[src/rtl/hazard_pkg.sv]
// Shared register-file geometry and scoreboard FSM encoding.
// Pure declarations: no latency, no backpressure.
package hazard_pkg;
  localparam int REG_NUM   = 32;
  localparam int REG_IDX_W = 5;

  typedef enum logic {
    RUN   = 1'b0,
    DRAIN = 1'b1
  } sb_state_e;
endpackage

[src/rtl/sb_counter.sv]
// Saturating up/down count of in-flight long-latency writes; clear wins, inc+dec holds.
// One-cycle registered update; never exceeds MAX and never wraps below zero.
module sb_counter
  import hazard_pkg::*;
#(
  parameter int MAX = 4,
  parameter int W   = REG_IDX_W
) (
  input  logic         clk,
  input  logic         rst,
  input  logic         clr_i,
  input  logic         inc_i,
  input  logic         dec_i,
  output logic [W-1:0] cnt_o
);

  logic [W-1:0] cnt_q, cnt_d;

  always_comb begin
    cnt_d = cnt_q;
    if (clr_i) begin
      cnt_d = '0;
    end else if (inc_i && !dec_i && (cnt_q < W'(MAX))) begin
      cnt_d = cnt_q + W'(1);
    end else if (dec_i && !inc_i && (cnt_q != '0)) begin
      cnt_d = cnt_q - W'(1);
    end
  end

  always_ff @(posedge clk or posedge rst) begin
    if (rst) cnt_q <= '0;
    else     cnt_q <= cnt_d;
  end

  assign cnt_o = cnt_q;

endmodule

[src/rtl/hazard_scoreboard.sv]
// Register hazard scoreboard: combinational stall on RAW/WAW/capacity/drain, registered busy state.
// SCOREBOARD_BYPASS_EN forwards a same-cycle writeback past the hazard check.
module hazard_scoreboard
  import hazard_pkg::*;
#(
  parameter int MAX_OUTSTANDING = 4
) (
  input  logic                 clk,
  input  logic                 rst,
  input  logic                 instruction_vld,
  input  logic [REG_IDX_W-1:0] rs1_index,
  input  logic [REG_IDX_W-1:0] rs2_index,
  input  logic [REG_IDX_W-1:0] rd_index,
  input  logic                 rs1_mark,
  input  logic                 rs2_mark,
  input  logic                 rd_mark,
  input  logic                 rd_long_mark,
  input  logic                 wb_vld,
  input  logic [REG_IDX_W-1:0] wb_index,
  input  logic                 flush,
  input  logic                 drain_req,
  output logic                 conflict,
  output logic                 drain_done,
  output logic [REG_NUM-1:0]   busy_vec,
  output logic [REG_IDX_W-1:0] outstanding,
  output logic                 wb_err
);

  localparam logic [REG_IDX_W-1:0] MAX_CNT = REG_IDX_W'(MAX_OUTSTANDING);

  logic [REG_NUM-1:0] busy_q, busy_d, busy_chk, wb_onehot;
  sb_state_e          state_q, state_d;
  logic               wb_err_q, wb_err_d;
  logic               hazard_src, hazard_waw, cap_full, drain_stall;
  logic               issue, wb_hit, wb_bad;

  always_comb begin
    wb_onehot = '0;
    if (wb_vld) wb_onehot[wb_index] = 1'b1;
  end

`ifdef SCOREBOARD_BYPASS_EN
  assign busy_chk = busy_q & ~wb_onehot;
`else
  assign busy_chk = busy_q;
`endif

  assign hazard_src  = (rs1_mark & busy_chk[rs1_index]) | (rs2_mark & busy_chk[rs2_index]);
  assign hazard_waw  = rd_mark & busy_chk[rd_index];
  assign cap_full    = rd_long_mark & (outstanding == MAX_CNT);
  assign drain_stall = (state_q == DRAIN);
  assign conflict    = instruction_vld & (hazard_src | hazard_waw | cap_full | drain_stall);

  assign issue  = rd_long_mark & ~conflict & (rd_index != '0);
  assign wb_hit = wb_vld & (wb_index != '0) & busy_q[wb_index];
  assign wb_bad = wb_vld & ~wb_hit;

  // Clear before set so an issue to the register being written back stays pending.
  always_comb begin
    busy_d = busy_q;
    if (flush) begin
      busy_d = '0;
    end else begin
      if (wb_hit) busy_d[wb_index] = 1'b0;
      if (issue)  busy_d[rd_index] = 1'b1;
    end
    busy_d[0] = 1'b0;
  end

  assign wb_err_d = wb_err_q | (wb_bad & ~flush);

  always_comb begin
    state_d    = state_q;
    drain_done = 1'b0;
    case (state_q)
      RUN:   if (drain_req) state_d = DRAIN;
      DRAIN: if (outstanding == '0) begin
        state_d    = RUN;
        drain_done = 1'b1;
      end
      default: state_d = RUN;
    endcase
    if (flush) begin
      state_d    = RUN;
      drain_done = 1'b0;
    end
  end

  always_ff @(posedge clk or posedge rst) begin
    if (rst) begin
      busy_q   <= '0;
      state_q  <= RUN;
      wb_err_q <= 1'b0;
    end else begin
      busy_q   <= busy_d;
      state_q  <= state_d;
      wb_err_q <= wb_err_d;
    end
  end

  sb_counter #(
    .MAX (MAX_OUTSTANDING),
    .W   (REG_IDX_W)
  ) u_cnt (
    .clk   (clk),
    .rst   (rst),
    .clr_i (flush),
    .inc_i (issue),
    .dec_i (wb_hit),
    .cnt_o (outstanding)
  );

  assign busy_vec = busy_q;
  assign wb_err   = wb_err_q;

endmodule

[config.mk]
export PLATFORM = ihp-sg13g2
export DESIGN_NAME = hazard_scoreboard
export DESIGN_NICKNAME = d
export VERILOG_FILES = /design/src/rtl/hazard_pkg.sv /design/src/rtl/sb_counter.sv /design/src/rtl/hazard_scoreboard.sv
export SDC_FILE = /design/constraint.sdc
export NUM_CORES = 1
export LEC_CHECK = 0
export ABC_AREA = 1
export BUFFER_PORTS_ARGS = -buffer_cell sg13g2_buf_2
export CAP_MARGIN = 15
export CORE_ASPECT_RATIO = 1.5
export CORE_MARGIN = 20
export CORE_UTILIZATION = 46
export DETAILED_ROUTE_END_ITERATION = 10
export GPL_ROUTABILITY_DRIVEN = 0
export PLACE_DENSITY = 0.79
export SYNTH_ARGS = -nofsm -noshare
export SYNTH_HDL_FRONTEND = slang
export SYNTH_SLANG_ARGS = --single-unit
[constraint.sdc]
create_clock -name clk -period 3.4 [get_ports clk]
set_input_delay 1.02 -clock clk [delete_from_list [all_inputs] [get_ports clk]]
set_output_delay 1.02 -clock clk [all_outputs]
set_load 0.05 [all_outputs]
==> Word-level counts from Yosys, hierarchy flattened <==
Index checks and enable logic that the tools add are counted.
{ "classes": {"add_sub_neg": 2, "magnitude_cmp": 7, "eq_ne": 1, "muxes": 26, "bitwise_logic": 23, "reduce_logical": 13} }
{ "ops": {"columns": ["cell", "n"], "rows": [
  ["32-bit two-way mux", 4],
  ["32-bit AND", 1],
  ["32-bit NOT", 1],
  ["32-bit OR", 1],
  ["5-bit by 6-bit less-than comparator with 1-bit output (second input constant)", 4],
  ["1-bit binary-select mux with 5-bit select", 4],
  ["5-bit two-way mux", 3],
  ["5-bit nonzero test", 3],
  ["1-bit two-way mux", 12],
  ["1-bit AND", 11],
  ["1-bit demux with 5-bit select", 2],
  ["5-bit by 1-bit >= comparator with 1-bit output (second input constant)", 2],
  ["1-bit logical AND", 6],
  ["5-bit by 1-bit adder with 5-bit output (second input constant)", 1],
  ["5-bit by 3-bit == test with 1-bit output (second input constant)", 1],
  ["5-bit logical NOT", 1],
  ["5-bit by 3-bit less-than comparator with 1-bit output (second input constant)", 1],
  ["1-bit OR", 5],
  ["5-bit by 1-bit subtractor with 5-bit output (second input constant)", 1],
  ["1-bit NOT", 4],
  ["3-bit nonzero test", 1],
  ["1-bit logical NOT", 2],
  ["1-bit case mux with 2 select lines", 1]
]} }
{ "word_totals": {"register_bits": 38, "wordCells": 76} }

==> Logic depth before layout (Yosys ltp) <==
Gate-level depths: netlist of the first run.
{ "depth": {"word_depth": 17, "ltp_mapped": 22, "mapped_depth_nobuf": 20} }

==> By module <==
Synthesis of the first run repeated with hierarchy kept, for this count alone.
{ "unflattened": {"hier_cells": 592, "hier_area_um2": 6988.5} }
{ "modules_own_cells": {"columns": ["module", "n_inst", "cells_per_inst", "area_per_inst_um2", "seq_area_each_um2"], "rows": [
  ["hazard_scoreboard", 1, 544, 6393.4, 1616.6],
  ["sb_counter", 1, 48, 595.1, 244.9]
]} }

==> Worst setup path before layout of the first run <==
No wires, ideal clock.
{ "synth_timing": {"path_type": "input port to output port", "start": "input port rd_index[1]", "end": "output port conflict", "t_arrival_ns": 1.955, "required_time_ns": 2.380, "setup_slack_ns": 0.425, "stages": 15, "path_buffers": 2, "path_cell_list": "buf_8 > nor2_2 > buf_8 > nand2_2 > nand2_1 > nor2_2 > nor2b_1 > nor2_2 > nand2_1 > nor2_2 > nor2b_2 > nor2b_1 > nand3_1 > nand2_2 > inv_1"} }
{ "synth_via": {"elab_chain_cells": 7} }
{ "synth_lines": {"columns": ["element", "line_no", "text"], "rows": [
  ["start: declaration", "hazard_scoreboard.sv:13", "input logic [REG_IDX_W-1:0] rd_index,"],
  ["1-bit binary-select mux with 5-bit select", "hazard_scoreboard.sv:49", "assign hazard_waw = rd_mark & busy_chk[rd_index];"],
  ["1-bit two-way mux (not written as such)", "hazard_scoreboard.sv:49", null],
  ["1-bit AND", "hazard_scoreboard.sv:49", null],
  ["1-bit OR (3 in series)", "hazard_scoreboard.sv:52", "assign conflict = instruction_vld & (hazard_src | hazard_waw | cap_full | drain_stall);"],
  ["1-bit AND", "hazard_scoreboard.sv:52", null],
  ["end: declaration", "hazard_scoreboard.sv:22", "output logic conflict,"]
]} }
No other way between the ends. The select of a mux whose other input is x is not followed.

==> Final worst setup path of the first run <==
{ "layout_timing": {"start": "input port rs1_index[2]", "end": "output port conflict"} }
{ "layout_via": {"elab_chain_cells": 8} }
{ "layout_lines": {"columns": ["element", "line_no", "text"], "rows": [
  ["start: declaration", "hazard_scoreboard.sv:11", "input logic [REG_IDX_W-1:0] rs1_index,"],
  ["1-bit binary-select mux with 5-bit select", "hazard_scoreboard.sv:48", "assign hazard_src = (rs1_mark & busy_chk[rs1_index]) | (rs2_mark & busy_chk[rs2_index]);"],
  ["1-bit two-way mux (not written as such)", "hazard_scoreboard.sv:48", null],
  ["1-bit AND", "hazard_scoreboard.sv:48", null],
  ["1-bit OR", "hazard_scoreboard.sv:48", null],
  ["1-bit OR (3 in series)", "hazard_scoreboard.sv:52", null],
  ["1-bit AND", "hazard_scoreboard.sv:52", null]
]} }
No other way between the ends. The select of a mux whose other input is x is not followed.

==> metrics.txt, run 1 <==
run status=completed; number of global-route vias before repair=3735; CTS buffer count=9; CP max stage cell=buf_2; Clock Skews=0.00689 ns; final WL=16900 um; Synth Instances=531; Total GRT Usage=0.0958; post-synthesis register bit count=38; distinct cell type count after synthesis=27; part of the power in combinational logic=0.284; cts hold-fix bufs=0; n_diodes=0; Final Util=0.533; Reg power frac=0.551; Reg clk slew, reported paths=0.04 ns; Final nets=651; CP endpoint kind=output port; Final Hold Fails=0; Worst setup SP type=primary input; most frequent cells in the layout=111 x nand2_1, 102 x nand3_1, 75 x buf_2; worst-margin pin slew=0.339 ns; Critical Path, Cell by Cell=buf_2 > buf_1 > buf_2 > nand2_1 > nand3_1 > nand3_1 > nand3b_1 > nand3_1 > nand2_1 > nand3_1 > nand2_2 > inv_1 > buf_2; worst ir drop on vdd=2.21 mV; commonest non-fill, non-tap cell in the layout=nand2_1; RSZ-0062 raised after global routing=no; worst skew pair latency=0.23 ns; initial antenna violation count=0; htree depth=3; Detail Route Antenna Nets=0; CTS tree=built; top_reg_cell synth=dfrbpq_1; placed cell count=610; max incr delay on CP=0.17 ns; Max clock buf depth=2; Critical Path AT=2.24 ns; Die ar.=24200 um^2; pin count of the biggest net entering global routing=9; largest fanout on the critical path=8; hold slack=0.290 ns; Initial DRC Count=434; critical path type=in -> out; # Taps=0; Layout area overhead=12.0%; core area=12700 um^2; global-route wire length before repair=25600 um; mapped cell area=6070 um^2; Metal4 wire length=1740 um; total grt overflow=0; final setup fails=0; Routed wire per std cell=27.2 um; Port Buffers=68; register area=1860 um^2; syn_area_per_cell=11.4 um^2; Leak=0.390 uW; WP data required=2.38 ns; Metal3 WL=6600 um; placed cell area=6650 um^2; fin crit share=0.957; IO Pins=70; syn_nets=561; Metal2 wire length=8520 um; Max Clk Rate=0.307 GHz; max-fanout violation count=0; maxcap violations=0; Power Density=179 nW/um^2; # clock sinks=38; Buf/Inv on CP=5; design area=6790 um^2; Power Internal=859 uW; Period minus WS final=3.26 ns; Seq/Total Area, Yosys=0.307; placed wire-length estimate=13500 um; Initial Util=0.476; chip width=134 um; FP Rows=36; vias per cell=6.73; Residual DRC=0; clock share of power=0.165; multi-input combinational cell area=3510 um^2; # fillers=798; Synth Warn #=1; Slew headroom=0.865; drt first pass iters=5; Pins Over Slew Limit=0; DIE HEIGHT=181 um; worst hold path class=reg -> reg; CP delay by family, top=simple AND/OR/NAND/NOR gates; sw frac=0.295; DR vias=4180; Non-Filler Instances=621; P_sw=359 uW; post-route setup TNS=0 ns; Crit path top cell by count=nand3_1; share of cells above drive strength 1=0.174; CTS Root Cell=buf_4
synth_stat cells (9+ instances only):
master      n  area [um^2]
nand3_1   102          925
o21ai_1    41          372
a22oi_1    14          152
a21oi_1    52          472
nand2_1   111          806
buf_1      16          116
nor2b_1    14          127
dfrbpq_1   38         1860
nor2_1     27          196
inv_1      49          267
nor3_1      9         81.6
timing repair:
item / CTS / global route
gates resized for setup: 0 / 3
setup buffers: 0 / 0
setup endpoints to repair: 0 / 1
sequential cells by signal, summed over array words and instances, names as in the netlist:
name	count
busy_vec	31
u_cnt.cnt_o	5
drain_stall	1
wb_err	1
worst register-to-register path: cells and delay by family, from the launching register on:
kind / cells / stage delay [ns]
simple gates: 12 / 0.94
buf+inv: 4 / 0.50
flops: 1 / 0.25
compound gates: 1 / 0.09
routing by layer:
layer	global-route usage	up-vias	share of wire
Metal2	0.269	1909	0.50
Metal3	0.125	281	0.39
Metal1	-	1983	-
Metal5	0	-	0.0025
Metal4	0.00573	7	0.10
power by group through the flow:
stage	Combinational [uW]	Clock [uW]	Sequential [uW]
floorplan	207	0	719
global placement	330	0	678
detailed placement	340	0	678
CTS	341	203	671
global route	381	219	674
finish	346	202	671
final timing paths:
kind | slack (ns) | cells after the start | to | from
min in group asynchronous | 1.12 | 2 | busy_vec[30] | rst
hold reg to reg | 0.29 | 2 | wb_err | wb_err
setup / recovery | 0.14 | 13 | conflict | rs1_index[2]
hold / removal | 0.29 | 2 | wb_err | wb_err
max in group asynchronous | 1.73 | 4 | busy_vec[12] | rst
setup reg to reg | 1.46 | 17 | busy_vec[7] | busy_vec[3]
layout make-up:
cell class	count	area share
Multi-Input combinational cell	405	0.517
Sequential cell	38	0.274
Timing Repair Buffer	111	0.140
Inverter	55	0.0478
Clock buffer	9	0.0192
Clock inverter	2	0.00160
Tie cell	1	0.00107
per-stage QoR:
step,setup slack [ns],total power (uW)
after floorplan,0.425,926
after global placement,0.168,1010
after detailed placement,0.108,1020
after CTS,0.102,1220
after global routing,0.0399,1270
final,0.145,1220
logic make-up after synthesis:
logic type,after synthesis,synth area share
simple gates,298,0.414
compound gates,107,0.164
buf+inv,87,0.113
flops,38,0.307
other cells,1,0.00120
Power figures use the tool's default switching activity.
==> run 2, diff against run 1 <==
--- a/config.mk
+++ b/config.mk
@@ -8,7 +8,6 @@
 export ABC_AREA = 1
 export BUFFER_PORTS_ARGS = -buffer_cell sg13g2_buf_2
 export CAP_MARGIN = 15
-export CORE_ASPECT_RATIO = 1.5
 export CORE_MARGIN = 20
 export CORE_UTILIZATION = 46
 export DETAILED_ROUTE_END_ITERATION = 10
==> run 2 against run 1 <==
Compared with the run above: maximum frequency shrank 0.30%; worst setup slack lost 0.0099 ns; sequential power is essentially flat; clock skew up 0.0024 ns; critical endpoint unchanged.
==> metrics.txt, run 2 (same netlist as run 1, synthesis figures left out) <==
max-fanout violation count=0 (unchanged); Routed wire per std cell=27.2 um (about the same); Reg power frac=0.549 (-0.002); part of the power in combinational logic=0.282 (-0.002); post-route setup TNS=0 ns (unchanged); htree depth=3 (unchanged); Power Density=180 nW/um^2 (+0.41%); Non-Filler Instances=623 (+0.32%); Slew headroom=0.859 (-0.00565); CP delay by family, top=simple AND/OR/NAND/NOR gates; Power Internal=859 uW (about the same); chip width=155 um (+16%); Max Clk Rate=0.306 GHz (-0.30%); design area=6800 um^2 (about the same); Buf/Inv on CP=4 (-1); P_sw=365 uW (+1.6%); run status=completed; Detail Route Antenna Nets=0 (unchanged); # fillers=780 (-2.3%); final WL=17000 um (+0.38%); Pins Over Slew Limit=0 (unchanged); Max clock buf depth=2 (unchanged); worst ir drop on vdd=2.71 mV (+22%); Final Util=0.543 (+0.00941); Initial DRC Count=371 (-15%); Crit path top cell by count=nand2_1; initial antenna violation count=0 (unchanged); total grt overflow=0 (unchanged); largest fanout on the critical path=6 (-2); pin count of the biggest net entering global routing=9 (unchanged); clock share of power=0.168 (+0.003); IO Pins=70 (unchanged); # clock sinks=38 (unchanged); Period minus WS final=3.27 ns (+0.00991 ns); Clock Skews=0.00932 ns (+0.00243 ns); maxcap violations=0 (unchanged); critical path type=in -> out; Final nets=653 (+0.31%); DIE HEIGHT=155 um (-14%); sw frac=0.298 (+0.00342); share of cells above drive strength 1=0.164 (-0.0102); placed cell count=609 (-0.16%); Port Buffers=68 (unchanged); Residual DRC=0 (unchanged); fin crit share=0.960 (+0.00291); vias per cell=6.67 (-0.92%); number of global-route vias before repair=3848 (+3.0%); WP data required=2.38 ns (about the same); worst skew pair latency=0.23 ns (about the same); Initial Util=0.484 (+0.00814); FP Rows=29 (-19%); Final Hold Fails=0 (unchanged); Worst setup SP type=primary input; Critical Path AT=2.25 ns (about the same); Die ar.=24000 um^2 (-0.78%); core area=12500 um^2 (-1.7%); PnR worst setup slack=0.135 ns (-0.00991 ns); commonest non-fill, non-tap cell in the layout=nand2_1; n_diodes=0 (unchanged); pre-CTS WS=0.132 ns (+0.0235 ns); worst-margin pin slew=0.353 ns (+0.0142 ns); global-route wire length before repair=25800 um (+0.67%); final setup fails=0 (unchanged); placed cell area=6630 um^2 (-0.27%); DR vias=4155 (-0.60%); placed wire-length estimate=13300 um (-1.7%); multi-input combinational cell area=3510 um^2 (unchanged); CTS Root Cell=buf_4; RSZ-0062 raised after global routing=no; Reg clk slew, reported paths=0.04 ns (about the same); CTS buffer count=9 (unchanged); CP endpoint kind=output port; CTS tree=built; # Taps=0 (unchanged); worst hold path class=reg -> reg; drt first pass iters=4 (-1); max incr delay on CP=0.13 ns (-0.04 ns); max reg flops=31 (unchanged); Leak=0.377 uW (-3.5%); most frequent cells in the layout=111 x nand2_1, 102 x nand3_1, 69 x buf_2; Total GRT Usage=0.0954 (-0.000354); register area=1860 um^2 (unchanged); Critical Path, Cell by Cell=buf_2 > nor2_2 > buf_1 > nand2_1 > nand2_1 > nor2_1 > nor2b_1 > nor2_1 > nand2_1 > nor2_2 > nor2b_2 > nor2b_1 > nand3_1 > nand2_2 > inv_1 > buf_4; CP max stage cell=buf_2; Layout area overhead=12.1% (about the same)
-- run 2: changes by cell type in the layout (fill, tap and decap cells not counted) --
cell	before	now
buf_2	75	69
buf_1	35	43
-- run 2: power by group through the flow --
stage	Clock [uW]	Combinational, uW	Sequential [uW]
final	206	345	672
after CTS	210	339	672
after floorplan	0	207	719
after global routing	227	376	676
after detailed placement	0	338	680
after global placement	0	327	678
-- run 2: tightest hold or removal path, stage by stage (launching register included) --
cell and delay (ns):
dfrbpq_1 0.18, inv_1 0.04, o21ai_1 0.04
-- run 2: stage by stage --
| step | total power, uW | hold slack [ns] |
|---|---|---|
| 2_1_floorplan | 926 | 0.266 |
| 3_5_place_dp | 1020 | 0.281 |
| 5_1_grt | 1280 | 0.333 |
| 3_3_place_gp | 1000 | 0.280 |
| 4_1_cts | 1220 | 0.295 |
| 6_report | 1220 | 0.290 |
-- run 2: path summary, 6_finish.rpt --
kind / from / to / slack (ns) / cells after the start
max: rd_index[0] / conflict / 0.13 / 16
min: wb_err / wb_err / 0.29 / 2
max reg2reg: busy_vec[7] / u_cnt.cnt_o[1] / 1.51 / 15
min reg2reg: wb_err / wb_err / 0.29 / 2
max in group asynchronous: rst / busy_vec[13] / 1.65 / 5
min in group asynchronous: rst / busy_vec[30] / 1.10 / 2
-- run 2: area by class of cell --
type,instances,area share
repair buffers,113,0.140
inverters,55,0.0478
clock buffers,9,0.0192
tie cells,1,0.00107
flip-flops and latches,38,0.274
multi-input cells,405,0.516
clock inverters,2,0.00160
-- run 2: metal layers --
| metal | track usage | vias to the layer above | wire length, um | part of all wire |
|---|---|---|---|---|
| Metal1 | - | 1986 | - | - |
| Metal2 | 0.236 | 1922 | 8020 | 0.47 |
| Metal4 | 0.00192 | 16 | 1210 | 0.071 |
| Metal3 | 0.154 | 231 | 7650 | 0.45 |
| Metal5 | 0 | - | 87 | 0.0051 |
-- run 2: what timing repair did --
action                     4_1_cts  5_1_grt
hold buffers                     0        0
hold endpoints to repair         0        0
setup buffers                    0        3
gates resized for setup          0        1
setup endpoints to repair        0        1
